<file path="config.mk">
export PLATFORM = asap7
export DESIGN_NAME = dcpu16_mem_arb_flat
export DESIGN_NICKNAME = d
export VERILOG_FILES = /design/src/rtl/dcpu16_arb_pkg.sv /design/src/rtl/dcpu16_mem_arb_if.sv /design/src/rtl/dcpu16_arb_tmo.sv /design/src/rtl/dcpu16_mem_arb.sv /design/src/flat_wrapper.sv
export SDC_FILE = /design/constraint.sdc
export NUM_CORES = 1
export LEC_CHECK = 0
export BUFFER_PORTS_ARGS = -buffer_cell BUFx2_ASAP7_75t_R
export CAP_MARGIN = 5
export CORE_MARGIN = 2
export CORE_UTILIZATION = 41
export CORNER = WC
export CTS_CLUSTER_SIZE = 28
export DETAILED_ROUTE_END_ITERATION = 12
export PLACE_DENSITY = 0.82
export SYNTH_ARGS = -nofsm -noshare
export SYNTH_HDL_FRONTEND = slang
export SYNTH_SLANG_ARGS = --single-unit
</file>
<file path="constraint.sdc">
# times in ps, capacitances in fF
create_clock -name clk -period 340 [get_ports clk]
set_input_delay 34 -clock clk [delete_from_list [all_inputs] [get_ports clk]]
set_output_delay 34 -clock clk [all_outputs]
set_load 1 [all_outputs]
</file>
<file path="src/rtl/dcpu16_arb_pkg.sv">
// Shared encodings for the DCPU16 fetch/data-bus memory arbiter.
// The timeout constants matter only in builds with DCPU16_ARB_TMO_EN.
package dcpu16_arb_pkg;

    typedef enum logic [1:0] {
        IDLE   = 2'd0,
        GNT_FS = 2'd1,
        GNT_AB = 2'd2
    } arb_state_e;

    localparam logic REQ_FS = 1'b0;
    localparam logic REQ_AB = 1'b1;

    localparam logic [15:0] ARB_TMO_FILL = 16'h0000;
    localparam int          ARB_TMO_DEF  = 16;

    function automatic arb_state_e gnt_state(input logic req);
        return (req == REQ_AB) ? GNT_AB : GNT_FS;
    endfunction

endpackage

</file>
<file path="src/rtl/dcpu16_mem_arb_if.sv">
// Strobe/ack bus used three times around the arbiter: fs, ab and mem.
// The requester side is the master; the responding side is the slave.
interface dcpu16_mem_arb_if #(
    parameter int AW = 16,
    parameter int DW = 16
);
    logic          stb;
    logic          wre;
    logic [AW-1:0] adr;
    logic [DW-1:0] dto;
    logic [DW-1:0] dti;
    logic          ack;

    modport master (output stb, wre, adr, dto, input dti, ack);
    modport slave  (input stb, wre, adr, dto, output dti, ack);
endinterface

</file>
<file path="src/rtl/dcpu16_arb_tmo.sv">
// Ack-timeout watchdog for the arbiter, built only with DCPU16_ARB_TMO_EN.
// Raises o_tmo in the TMO-th cycle of a grant that has seen no mem ack.
module dcpu16_arb_tmo #(
    parameter int TMO = 16
) (
    input  logic clk,
    input  logic rst,
    input  logic i_grant,
    input  logic i_load,
    input  logic i_mem_ack,
    output logic o_tmo,
    output logic o_err
);
    localparam logic [7:0] CNT_LAST = 8'(TMO - 1);

    logic [7:0] r_cnt;
    logic       r_err;

    always_ff @(posedge clk) begin
        if (rst) begin
            r_cnt <= 8'd0;
            r_err <= 1'b0;
        end else begin
            // A new grant (including a direct hand-over) restarts the count
            if (i_load || !i_grant) begin
                r_cnt <= 8'd0;
            end else if (!i_mem_ack) begin
                r_cnt <= r_cnt + 8'd1;
            end
            if (o_tmo) begin
                r_err <= 1'b1;
            end
        end
    end

    assign o_tmo = i_grant && !i_mem_ack && (r_cnt == CNT_LAST);
    assign o_err = r_err;

endmodule

</file>
<file path="src/rtl/dcpu16_mem_arb.sv">
// Round-robin arbiter sharing one single-port memory between the DCPU16
// fetch bus (fs) and data bus (ab). DCPU16_ARB_TMO_EN adds an ack timeout.
module dcpu16_mem_arb
    import dcpu16_arb_pkg::*;
#(
    parameter int AW  = 16,
    parameter int DW  = 16,
    parameter int TMO = ARB_TMO_DEF
) (
    input  logic               clk,
    input  logic               rst,
    dcpu16_mem_arb_if.slave    fs,
    dcpu16_mem_arb_if.slave    ab,
    dcpu16_mem_arb_if.master   mem,
    output logic               arb_err
);
    arb_state_e    r_state;
    arb_state_e    w_state_next;
    logic          r_lst;
    logic          w_lst_next;
    logic          r_mem_stb;
    logic          w_mem_stb_next;
    logic          r_mem_wre;
    logic [AW-1:0] r_mem_adr;
    logic [DW-1:0] r_mem_dto;

    logic          w_load;
    logic          w_sel;
    logic          w_tmo;
    logic          w_done;
    logic          w_ld_wre;
    logic [AW-1:0] w_ld_adr;
    logic [DW-1:0] w_ld_dto;
    logic [DW-1:0] w_dti;

    assign w_done = (r_state != IDLE) && (mem.ack || w_tmo);

    always_comb begin
        w_state_next   = r_state;
        w_lst_next     = r_lst;
        w_mem_stb_next = r_mem_stb;
        w_load         = 1'b0;
        w_sel          = REQ_FS;
        case (r_state)
            IDLE: begin
                if (fs.stb && ab.stb) begin
                    w_load = 1'b1;
                    w_sel  = (r_lst == REQ_AB) ? REQ_FS : REQ_AB;
                end else if (fs.stb) begin
                    w_load = 1'b1;
                    w_sel  = REQ_FS;
                end else if (ab.stb) begin
                    w_load = 1'b1;
                    w_sel  = REQ_AB;
                end
            end
            // The served requester's stb is still high here, so only the
            // other side may be granted on the completion edge.
            GNT_FS: begin
                if (w_done) begin
                    w_lst_next = REQ_FS;
                    if (ab.stb) begin
                        w_load = 1'b1;
                        w_sel  = REQ_AB;
                    end else begin
                        w_state_next   = IDLE;
                        w_mem_stb_next = 1'b0;
                    end
                end
            end
            GNT_AB: begin
                if (w_done) begin
                    w_lst_next = REQ_AB;
                    if (fs.stb) begin
                        w_load = 1'b1;
                        w_sel  = REQ_FS;
                    end else begin
                        w_state_next   = IDLE;
                        w_mem_stb_next = 1'b0;
                    end
                end
            end
            default: begin
                w_state_next   = IDLE;
                w_mem_stb_next = 1'b0;
            end
        endcase
        if (w_load) begin
            w_state_next   = gnt_state(w_sel);
            w_mem_stb_next = 1'b1;
        end
    end

    assign w_ld_wre = (w_sel == REQ_AB) ? ab.wre : fs.wre;
    assign w_ld_adr = (w_sel == REQ_AB) ? ab.adr : fs.adr;
    assign w_ld_dto = (w_sel == REQ_AB) ? ab.dto : fs.dto;

    always_ff @(posedge clk) begin
        if (rst) begin
            r_state   <= IDLE;
            r_lst     <= REQ_AB;
            r_mem_stb <= 1'b0;
            r_mem_wre <= 1'b0;
            r_mem_adr <= '0;
            r_mem_dto <= '0;
        end else begin
            r_state   <= w_state_next;
            r_lst     <= w_lst_next;
            r_mem_stb <= w_mem_stb_next;
            if (w_load) begin
                r_mem_wre <= w_ld_wre;
                r_mem_adr <= w_ld_adr;
                r_mem_dto <= w_ld_dto;
            end
        end
    end

    assign mem.stb = r_mem_stb;
    assign mem.wre = r_mem_wre;
    assign mem.adr = r_mem_adr;
    assign mem.dto = r_mem_dto;

    // A forced timeout ack returns the fill pattern instead of memory data
    assign w_dti  = w_tmo ? DW'(ARB_TMO_FILL) : mem.dti;
    assign fs.dti = w_dti;
    assign ab.dti = w_dti;
    assign fs.ack = (r_state == GNT_FS) && (mem.ack || w_tmo);
    assign ab.ack = (r_state == GNT_AB) && (mem.ack || w_tmo);

`ifdef DCPU16_ARB_TMO_EN
    dcpu16_arb_tmo #(
        .TMO(TMO)
    ) u_tmo (
        .clk       (clk),
        .rst       (rst),
        .i_grant   (r_state != IDLE),
        .i_load    (w_load),
        .i_mem_ack (mem.ack),
        .o_tmo     (w_tmo),
        .o_err     (arb_err)
    );
`else
    assign w_tmo   = 1'b0;
    assign arb_err = 1'b0;
`endif

endmodule

</file>
<file path="src/flat_wrapper.sv">
// flat-port wrapper written by rule: the top's interface ports become plain ports
module dcpu16_mem_arb_flat import dcpu16_arb_pkg::*;
#(
    parameter int AW  = 16,
    parameter int DW  = 16,
    parameter int TMO = ARB_TMO_DEF
)
  (clk, rst, arb_err, fs_stb, fs_wre, fs_adr, fs_dto, fs_dti, fs_ack, ab_stb, ab_wre, ab_adr, ab_dto, ab_dti, ab_ack, mem_stb, mem_wre, mem_adr, mem_dto, mem_dti, mem_ack);
  dcpu16_mem_arb_if #(.AW(AW), .DW(DW)) fs_i ();
  dcpu16_mem_arb_if #(.AW(AW), .DW(DW)) ab_i ();
  dcpu16_mem_arb_if #(.AW(AW), .DW(DW)) mem_i ();
  input  logic clk;
  input  logic rst;
  output logic arb_err;
  input wire logic [$bits(fs_i.stb)-1:0] fs_stb;
  input wire logic [$bits(fs_i.wre)-1:0] fs_wre;
  input wire logic [$bits(fs_i.adr)-1:0] fs_adr;
  input wire logic [$bits(fs_i.dto)-1:0] fs_dto;
  output wire logic [$bits(fs_i.dti)-1:0] fs_dti;
  output wire logic [$bits(fs_i.ack)-1:0] fs_ack;
  input wire logic [$bits(ab_i.stb)-1:0] ab_stb;
  input wire logic [$bits(ab_i.wre)-1:0] ab_wre;
  input wire logic [$bits(ab_i.adr)-1:0] ab_adr;
  input wire logic [$bits(ab_i.dto)-1:0] ab_dto;
  output wire logic [$bits(ab_i.dti)-1:0] ab_dti;
  output wire logic [$bits(ab_i.ack)-1:0] ab_ack;
  output wire logic [$bits(mem_i.stb)-1:0] mem_stb;
  output wire logic [$bits(mem_i.wre)-1:0] mem_wre;
  output wire logic [$bits(mem_i.adr)-1:0] mem_adr;
  output wire logic [$bits(mem_i.dto)-1:0] mem_dto;
  input wire logic [$bits(mem_i.dti)-1:0] mem_dti;
  input wire logic [$bits(mem_i.ack)-1:0] mem_ack;
  assign fs_i.stb = fs_stb;
  assign fs_i.wre = fs_wre;
  assign fs_i.adr = fs_adr;
  assign fs_i.dto = fs_dto;
  assign fs_dti = fs_i.dti;
  assign fs_ack = fs_i.ack;
  assign ab_i.stb = ab_stb;
  assign ab_i.wre = ab_wre;
  assign ab_i.adr = ab_adr;
  assign ab_i.dto = ab_dto;
  assign ab_dti = ab_i.dti;
  assign ab_ack = ab_i.ack;
  assign mem_stb = mem_i.stb;
  assign mem_wre = mem_i.wre;
  assign mem_adr = mem_i.adr;
  assign mem_dto = mem_i.dto;
  assign mem_i.dti = mem_dti;
  assign mem_i.ack = mem_ack;
  dcpu16_mem_arb #(.AW(AW), .DW(DW), .TMO(TMO)) u_core (.clk(clk), .rst(rst), .fs(fs_i), .ab(ab_i), .mem(mem_i), .arb_err(arb_err));
endmodule
</file>
==> flow_summary.yaml, run 1 <==
worst_hold_path:
  min_from: "fs_dto[12]"
  min_path_type: "in2reg"
  hold_end: "u_core.mem.dto[12]$_SDFFE_PP0P_"
  hold_depth: 4
cells_and_area:
  syn2layout_area_growth_pct: 34.7
  final_nets: 501
  fin_area_um2: 45.7
  num_antenna_cells: 0
  layoutNonFillerInstCount: 480
  final_layout_size_suffix_gt1_share_pct: 54.3
clock_tree:
  clkTransAtPathRegs_ps: 52
  cts_buffer_depth: 2
  insertion_delay_ps: 78
  cts_inserted_buffers: 5
  cts.sinks: 37
  cts_tree: "built"
  root_buffer: "BUFx2"
  htree_levels: 2
outcome:
  violations: "setup timing"
  status: "finished with violations"
critical_path:
  path_cells: "OA211x2, OA31x2, BUFx10, BUFx2, NAND2x1, AOI221x1"
  cp.arrival_ps: 439
  cp-end-kind: "flip-flop"
  critical_path_class: "reg2reg"
  crit_family: "compound AO/OA/AOI/OAI gates"
  cp_slowest_cell: "DFFHQNx1"
  r2r-end: "u_core.mem.wre$_SDFFE_PP0P_"
  crit_fanout: 29
  cpPeakStageDelay_ps: 102
  required_ps: 412
  r2r_cells: 6
  crit_buf_inv: 2
  start_kind: "flip-flop"
  reg2reg_slack_ps: -27
  reg2reg_from: "u_core.r_state[1]$_SDFFE_PP0P_"
global_route:
  grt_max_degree: 31
  grt.total_usage_pct: 6.15
  grt_overflow: 0
  grt_pass1_wl_mm: 1.35
  grt_pass1_vias: 2768
logic_synthesis:
  synthXorXnorAreaFrac_pct: 0
  ys_async_sr_fraction_pct: 0
  synth_common_cells: "INVx1 (70), BUFx2 (44), DFFHQNx1 (37), OA21x2 (34)"
  synth_cell_types: 23
  syn_nets: 371
  synth_compound_area_share_pct: 34.7
  yosysMostFrequentCell: "INVx1"
  synth_seq_area_share_pct: 31.8
  synth_area_um2: 33.9
  yosys_warnings: 1
  synth_seq_cells: 37
  synth-simple-area-share_pct: 11.1
  yosysTopAreaCell: "DFFHQNx1"
  synth_comb_area_leader: "compound AO/OA/AOI/OAI gates"
  syn_area_per_cell_um2: 0.120
  synth_flop_cell: "DFFHQNx1"
  syn_inst: 284
  synth_fa_ha_area_share_pct: 0
  synth_top_area_share_pct: 31.8
  synthTopCellsByArea: "DFFHQNx1 (32%), AOI221x1 (19%), OA21x2 (10%)"
routing:
  vias: 2766
  via_per_inst: 5.76
  drt_pre_antenna_iters: 3
  ant_nets: 0
  wl_um: 885
  drtIter0Drc: 90
  wl_per_cell_um: 1.84
  drc: 0
sta:
  post-route-min-period_ps: 367
  slew_headroom_pct: 59.9
  finalCritPeriodShare_pct: 108
  finalMaxSlewViolations: 0
  hold_viol: 0
  setup_viol: 37
  skew_ps: 7.51
  max_clock_freq_mhz: 2720
  tns_ps: -726
  setup_ws_ps: -27.3
  rsz0062_at_grt: "true"
  tightest_slew_ps: 128
power:
  total_power_uw: 313
  vdd_drop_max_mv: 1.69
  leakagePower_uw: 0.500
  power.density_nw_per_um2: 6850
flow_run:
  max_cap_viol_count: 0
place:
  placed_cells: 432
  post_dp_cell_area_um2: 41.7
  port_buffers: 106
  place_congestion: 0.539
  place_worst_setup_slack_ps: -21.9
  dp_hpwl_um: 676
floorplan:
  ios: 156
  core_area_um2: 80.4
  initial_utilization_pct: 42.2
  die_h_um: 13.1
  dieArea_um2: 172
  die_width_um: 13.1
  rows: 33
-- worst reg2reg max path, stage by stage (launching register included) --
cell and delay [ps]:
DFFHQNx1 102, OA211x2 66, OA31x2 50, BUFx10 47, BUFx2 51, NAND2x1 20
AOI221x1 26
-- state kept, by name, indices dropped and copies added, names as in the netlist --
register,flops
u_core.mem.adr,16
u_core.mem.wre,1
u_core.r_lst,1
u_core.r_state,2
u_core.mem.dto,16
u_core.mem.stb,1
-- routing by layer --
metal	global-route usage (%)	part of all wire [%]	wire (um)
M7	0	0	0
M6	0	0	0
M5	2.80	8.5	75
M4	3.32	12	104
M3	12.0	45	401
M2	12.1	34	303
-- logic make-up (layout without fill, tap and decap cells) --
family          after synthesis  count (layout)
buf+inv                     124             254
other cells                   1               1
compound gates               79              79
simple gates                 43              43
flops                        37              37
-- area by class of cell --
type / instances / area, um2
Fill cell: 438 / 34.6
Multi-Input combinational cell: 122 / 15.6
Timing Repair Buffer: 177 / 13.8
Sequential cell: 37 / 10.8
Inverter: 70 / 3.06
Tap cell: 66 / 1.92
Clock buffer: 7 / 0.554
Tie cell: 1 / 0.0437
-- how the worst max path moves through the flow --
stage | from | to | slack, ps | depth (start not counted)
after floorplan | u_core.r_state[1]$_SDFFE_PP0P_ | u_core.mem.adr[0]$_SDFFE_PP0P_ | -12 | 6
final | u_core.r_state[1]$_SDFFE_PP0P_ | u_core.mem.wre$_SDFFE_PP0P_ | -27 | 6
after detailed placement | u_core.r_state[0]$_SDFFE_PP0P_ | u_core.mem.wre$_SDFFE_PP0P_ | -22 | 6
after global routing | u_core.r_state[0]$_SDFFE_PP0P_ | u_core.mem.adr[8]$_SDFFE_PP0P_ | -38 | 6
after CTS | u_core.r_state[0]$_SDFFE_PP0P_ | u_core.mem.dto[5]$_SDFFE_PP0P_ | -23 | 6
after global placement | u_core.r_state[0]$_SDFFE_PP0P_ | u_core.mem.adr[4]$_SDFFE_PP0P_ | -9 | 6
-- stage by stage --
| stage | hold slack (ps) | utilization (%) |
|---|---|---|
| finish | 8.47 | 56.9 |
| global route | 3.09 | 56.9 |
| CTS | 6.87 | 56.8 |
| detailed placement | 68.0 | 51.9 |
| global placement | 68.0 | 51.9 |
| floorplan | 53.8 | - |
-- cell usage in the layout (no fill, tap or decap), drive strengths merged --
cell type,netlist,routed
DFFHQN,37,37
AO21,2,2
AND2,1,1
INV,70,70
AO22,1,1
AOI21,3,3
BUF,54,184
OA211,2,2
OAI22,1,1
OA31,2,2
NAND2,32,32
AOI211,1,1
OAI21,1,1
NOR2,6,6
OR3,2,2
AOI221,32,32
AND3,2,2
TIELO,1,1
OA21,34,34
-- where the power goes --
group / total (uW) / internal, uW / switching [uW] / leakage, uW
sequential: 134 / 123 / 10.3 / 0.106
combinational: 129 / 70.0 / 58.4 / 0.386
clock: 50.6 / 18.2 / 32.4 / 0.00754
-- repair_timing --
action / in CTS / in global routing
hold buffers: 33 / 0
gates resized for setup: 16 / 3
pin swaps: 1 / 0
endpoints found under the setup margin: 37 / 37
cloned: 3 / 0
hold endpoints to repair: 34 / 0
setup buffers: 5 / 0
No activity file was read; power rests on OpenSTA's default activity.
==> run 2, diff against run 1 <==
--- a/config.mk
+++ b/config.mk
@@ -13,6 +13,7 @@
 export CTS_CLUSTER_SIZE = 28
 export DETAILED_ROUTE_END_ITERATION = 12
 export PLACE_DENSITY = 0.82
+export REMOVE_ABC_BUFFERS = 1
 export SYNTH_ARGS = -nofsm -noshare
 export SYNTH_HDL_FRONTEND = slang
 export SYNTH_SLANG_ARGS = --single-unit
==> constraint.sdc (replaced) <==
# times in ps, capacitances in fF
create_clock -name clk -period 340 [get_ports clk]
set_input_delay 68 -clock clk [delete_from_list [all_inputs] [get_ports clk]]
set_output_delay 68 -clock clk [all_outputs]
set_load 1 [all_outputs]
==> flow_summary.yaml, run 2 (synthesis gave the netlist of run 1 again) <==
outcome:
  status: "finished with violations"
  violations: "setup timing"
place:
  dp_hpwl_um: 715
  place_congestion: 0.526
  port_buffers: 106
critical_path:
  cp-end-kind: "flip-flop"
  worstSetupStartpoint: "u_core.r_state[1]$_SDFFE_PP0P_"
  cp.arrival_ps: 437
  critical_path_class: "reg2reg"
  crit_end: "u_core.mem.dto[4]$_SDFFE_PP0P_"
  start_kind: "flip-flop"
  reg2reg_from: "u_core.r_state[1]$_SDFFE_PP0P_"
  required_ps: 394
  reg2reg_slack_ps: -43
  r2r_cells: 6
  crit_fanout: 24
  r2r-end: "u_core.mem.dto[4]$_SDFFE_PP0P_"
flow_run:
  max_cap_viol_count: 0
sta:
  rsz0062_at_grt: "true"
  max_clock_freq_mhz: 2610
  skew_ps: 7.18
  setup_viol: 37
  tightest_slew_ps: 131
  post-route-min-period_ps: 383
  finalCritPeriodShare_pct: 113
  setup_ws_ps: -42.7
  hold_viol: 0
  slew_headroom_pct: 59.1
  fin_hold_ws_ps: 24.9
  finalMaxSlewViolations: 0
floorplan:
  die_h_um: 13.1
  rows: 33
  initial_utilization_pct: 42.2
  core_area_um2: 80.4
  die_width_um: 13.1
  ios: 156
  dieArea_um2: 172
routing:
  ant_nets: 0
  drt_pre_antenna_iters: 4
  wl_m2_um: 301
  wl_m4_um: 153
  wl_um: 905
  vias: 2641
  via_per_inst: 5.83
  top_layer: "M6"
  wl_m3_um: 339
  drtIter0Drc: 20
  wl_per_cell_um: 2.00
  drc: 0
global_route:
  grt.total_usage_pct: 6.28
  grt_max_degree: 25
  grt_pass1_vias: 2646
  grt_overflow: 0
  grt_pass1_wl_mm: 1.36
clock_tree:
  cts_inserted_buffers: 5
  cts.sinks: 37
  root_buffer: "BUFx2"
  cts_tree: "built"
  insertion_delay_ps: 77
  clkTransAtPathRegs_ps: 51
  cts_buffer_depth: 2
  htree_levels: 2
power:
  power_frac_seq_pct: 42.6
  clock_power_share_pct: 15.9
  vdd_drop_max_mv: 1.91
  power.density_nw_per_um2: 7060
  combPwrFrac_pct: 41.5
  switching_power_uw: 100
  leakagePower_uw: 0.493
  p_sw_share_pct: 32.0
  p_int_uw: 213
worst_hold_path:
  min_path_type: "in2reg"
cells_and_area:
  final_nets: 474
  syn2layout_area_growth_pct: 30.8
  num_antenna_cells: 0
  final_cell_mix: "BUFx2 (128), INVx1 (70), DFFHQNx1 (37)"
  final_common_cell: "BUFx2"
  final_layout_size_suffix_gt1_share_pct: 51.4
  fillCellCount: 427
  fin_util_pct: 55.2
## run 2: cell types whose count changed in the layout (fill, tap and decap cells not counted), sizes merged
cell,previous run,this run
BUF,184,157
## run 2: critical path, cell delays in order (launching register included)
cell	delay (ps)
DFFHQNx1	92
BUFx3	38
OA211x2	55
OA31x2	62
BUFx12f	43
OA21x2	41
AOI221x1	24
## run 2: area by class of cell
class	count	area, um2	share of cell area [%]
inverter	70	3.06	6.90
timing repair buffer	150	12.4	27.9
multi-input combinational	122	15.6	35.2
tie	1	0.0437	0.0986
sequential	37	10.8	24.3
clock buffer	7	0.554	1.25
tap	66	1.92	4.34
## run 2: power by group through the flow
stage | logic [uW] | registers [uW] | clock network, uW
2_1_floorplan | 68.2 | 137 | 0
3_3_place_gp | 117 | 138 | 0
3_5_place_dp | 118 | 138 | 0
4_1_cts | 130 | 134 | 51.3
5_1_grt | 138 | 135 | 54.5
6_report | 130 | 134 | 49.7
## run 2: metrics by stage
| step | setup TNS (ps) | area (um2) | power, uW | worst slack, ps | instances |
|---|---|---|---|---|---|
| floorplan | -5231 | 29.4 | 205 | -181 | 230 |
| global placement | -437 | 41.9 | 255 | -16.7 | 430 |
| detailed placement | -639 | 41.9 | 256 | -22.1 | 430 |
| CTS | -1240 | 44.1 | 315 | -39.9 | 451 |
| global route | -1714 | 44.4 | 327 | -53.3 | 453 |
| finish | -1330 | 44.4 | 313 | -42.7 | 453 |
## run 2: repair_timing
item / 4_1_cts / 5_1_grt
hold buffers: 0 / 0
endpoints found under the setup margin: 36 / 37
setup buffers: 11 / 2
hold endpoints to repair: 0 / 0
gates cloned: 3 / 0
pin swaps: 3 / 11
gates resized for setup: 18 / 4
## run 2: routing by layer
layer / GRT usage [%] / vias up
M7: 0 / -
M6: 1.13 / 0
M5: 3.09 / 22
M4: 5.61 / 90
M3: 10.5 / 172
M2: 11.6 / 1273
M1: - / 1084
## run 2: worst min-delay path by stage
stage,from,end,cells past startpoint
after floorplan,rst,u_core.r_state[0]$_SDFFE_PP0P_,1
after global placement,u_core.mem.dto[13]$_SDFFE_PP0P_,u_core.mem.dto[13]$_SDFFE_PP0P_,1
after detailed placement,u_core.mem.dto[6]$_SDFFE_PP0P_,u_core.mem.dto[6]$_SDFFE_PP0P_,1
after CTS,ab_dto[15],u_core.mem.dto[15]$_SDFFE_PP0P_,3
after global routing,ab_dto[12],u_core.mem.dto[12]$_SDFFE_PP0P_,3
final,ab_adr[0],u_core.mem.adr[0]$_SDFFE_PP0P_,3
==> run 3, diff against run 2 <==
--- a/config.mk
+++ b/config.mk
@@ -8,11 +8,11 @@
 export BUFFER_PORTS_ARGS = -buffer_cell BUFx2_ASAP7_75t_R
 export CAP_MARGIN = 5
 export CORE_MARGIN = 2
-export CORE_UTILIZATION = 41
+export CORE_UTILIZATION = 49
 export CORNER = WC
 export CTS_CLUSTER_SIZE = 28
 export DETAILED_ROUTE_END_ITERATION = 12
-export PLACE_DENSITY = 0.82
+export PLACE_DENSITY = 0.91
 export REMOVE_ABC_BUFFERS = 1
 export SYNTH_ARGS = -nofsm -noshare
 export SYNTH_HDL_FRONTEND = slang
==> constraint.sdc (replaced) <==
# times in ps, capacitances in fF
create_clock -name clk -period 485 [get_ports clk]
set_input_delay 97 -clock clk [delete_from_list [all_inputs] [get_ports clk]]
set_output_delay 97 -clock clk [all_outputs]
set_load 1 [all_outputs]
==> flow_summary.yaml, run 3 (synthesis gave the netlist of run 1 again) <==
outcome:
  status: "complete, no violations"
global_route:
  grt_pass1_vias: 2574
  grt_overflow: 0
  grt.total_usage_pct: 6.61
  grt_max_degree: 33
  grt_pass1_wl_mm: 1.29
routing:
  drtIter0Drc: 41
  wl_per_cell_um: 2.09
  drc: 0
  drt_pre_antenna_iters: 3
  wl_m2_um: 238
  ant_nets: 0
  via_per_inst: 6.18
  wl_um: 859
  wl_m4_um: 141
  vias: 2539
  wl_m3_um: 356
sta:
  rsz0062_at_grt: "false"
  hold_viol: 0
  skew_ps: 7.36
  tightest_slew_ps: 146
  finalCritPeriodShare_pct: 89.6
  slew_headroom_pct: 54.3
  setup_viol: 0
  fin_hold_ws_ps: 53.0
  max_clock_freq_mhz: 2300
  setup_ws_ps: 50.4
  finalMaxSlewViolations: 0
  post-route-min-period_ps: 435
critical_path:
  worstSetupStartpoint: "u_core.r_state[1]$_SDFFE_PP0P_"
  path_cells: "BUFx2, OA211x2, AO21x1, BUFx3, OA21x2, AOI221x1"
  required_ps: 538
  cpPeakStageDelay_ps: 114
  crit_family: "compound AO/OA/AOI/OAI gates"
  critical_path_class: "reg2reg"
  crit_buf_inv: 2
  crit_fanout: 32
  start_kind: "flip-flop"
  cp.arrival_ps: 488
  cp_slowest_cell: "DFFHQNx1"
  reg2reg_from: "u_core.r_state[1]$_SDFFE_PP0P_"
  cp-end-kind: "flip-flop"
worst_hold_path:
  min_from: "ab_dto[6]"
  min_path_type: "in2reg"
floorplan:
  core_area_um2: 66.9
  ios: 156
  dieArea_um2: 152
  die_width_um: 12.3
  die_h_um: 12.3
  rows: 30
  initial_utilization_pct: 50.7
clock_tree:
  cts_hold_buf: 0
  cts.sinks: 37
  root_buffer: "BUFx2"
  insertion_delay_ps: 77
  clkTransAtPathRegs_ps: 55
  htree_levels: 2
  cts_resized: 0
  cts_buffer_depth: 2
  cts_tree: "built"
  cts_setup_buffers: 0
  cts_inserted_buffers: 5
power:
  combPwrFrac_pct: 34.8
  p_sw_share_pct: 31.9
  p_int_uw: 144
  power_frac_seq_pct: 44.4
  clock_power_share_pct: 20.7
  leakagePower_uw: 0.415
  power.density_nw_per_um2: 5250
  vdd_drop_max_mv: 1.28
  switching_power_uw: 67.6
place:
  dp_hpwl_um: 693
  place_congestion: 0.536
  place_worst_setup_slack_ps: 55.7
  port_buffers: 106
cells_and_area:
  final_layout_size_suffix_gt1_share_pct: 45.6
  final_cell_mix: "BUFx2 (113), INVx1 (70), DFFHQNx1 (37)"
  fillCellCount: 358
  final_common_cell: "BUFx2"
  num_antenna_cells: 0
  multiInputGateArea_um2: 15.5
  regArea_um2: 10.8
  final_nets: 437
  syn2layout_area_growth_pct: 19.1
flow_run:
  max_cap_viol_count: 0
[run 3: per-layer routing]
layer / vias up / GRT usage [%]
M5: 34 / 3.56
M2: 1212 / 10.7
M1: 1011 / -
M7: - / 0
M3: 175 / 11.9
M6: 6 / 1.59
M4: 101 / 5.89
[run 3: power groups by stage]
stage | Combinational, uW | Sequential, uW | Clock, uW
global placement | 73.5 | 97.0 | 0
finish | 73.9 | 94.3 | 44.0
floorplan | 47.9 | 96.1 | 0
detailed placement | 74.8 | 97.0 | 0
CTS | 75.0 | 94.3 | 44.8
global route | 78.6 | 95.0 | 47.0
[run 3: final cells by class]
class / instances / area share, %
repair buffers: 113 / 20.9
well taps: 60 / 4.33
inverters: 70 / 7.57
clock buffers: 8 / 1.98
multi-input cells: 122 / 38.4
tie cells: 1 / 0.108
flip-flops and latches: 37 / 26.7
[run 3: path summary, 6_finish.rpt]
path                                          end  slack, ps  cells past startpoint
setup / recovery  u_core.mem.dto[11]$_SDFFE_PP0P_         50                      6
hold / removal     u_core.mem.dto[6]$_SDFFE_PP0P_         53                      3
hold reg to reg       u_core.mem.wre$_SDFFE_PP0P_         90                      1
setup reg to reg  u_core.mem.dto[11]$_SDFFE_PP0P_         50                      6
[run 3: per-stage QoR]
| step | instances | setup TNS, ps | power (uW) | utilization (%) | area [um2] |
|---|---|---|---|---|---|
| finish | 411 | 0 | 212 | 60.4 | 40.4 |
| floorplan | 230 | -169 | 144 | - | 29.4 |
| detailed placement | 403 | 0 | 172 | 59.2 | 39.6 |
| global placement | 403 | 0 | 170 | 59.2 | 39.6 |
| CTS | 411 | 0 | 214 | 60.4 | 40.4 |
| global route | 411 | 0 | 221 | 60.4 | 40.4 |
[run 3: tightest hold or removal path, delay by kind of cell]
family / cells / cell delay [ps]
buffers and inverters: 1 / 24
AOI/OAI and AO/OA: 1 / 21
and+or+nand+nor: 1 / 17
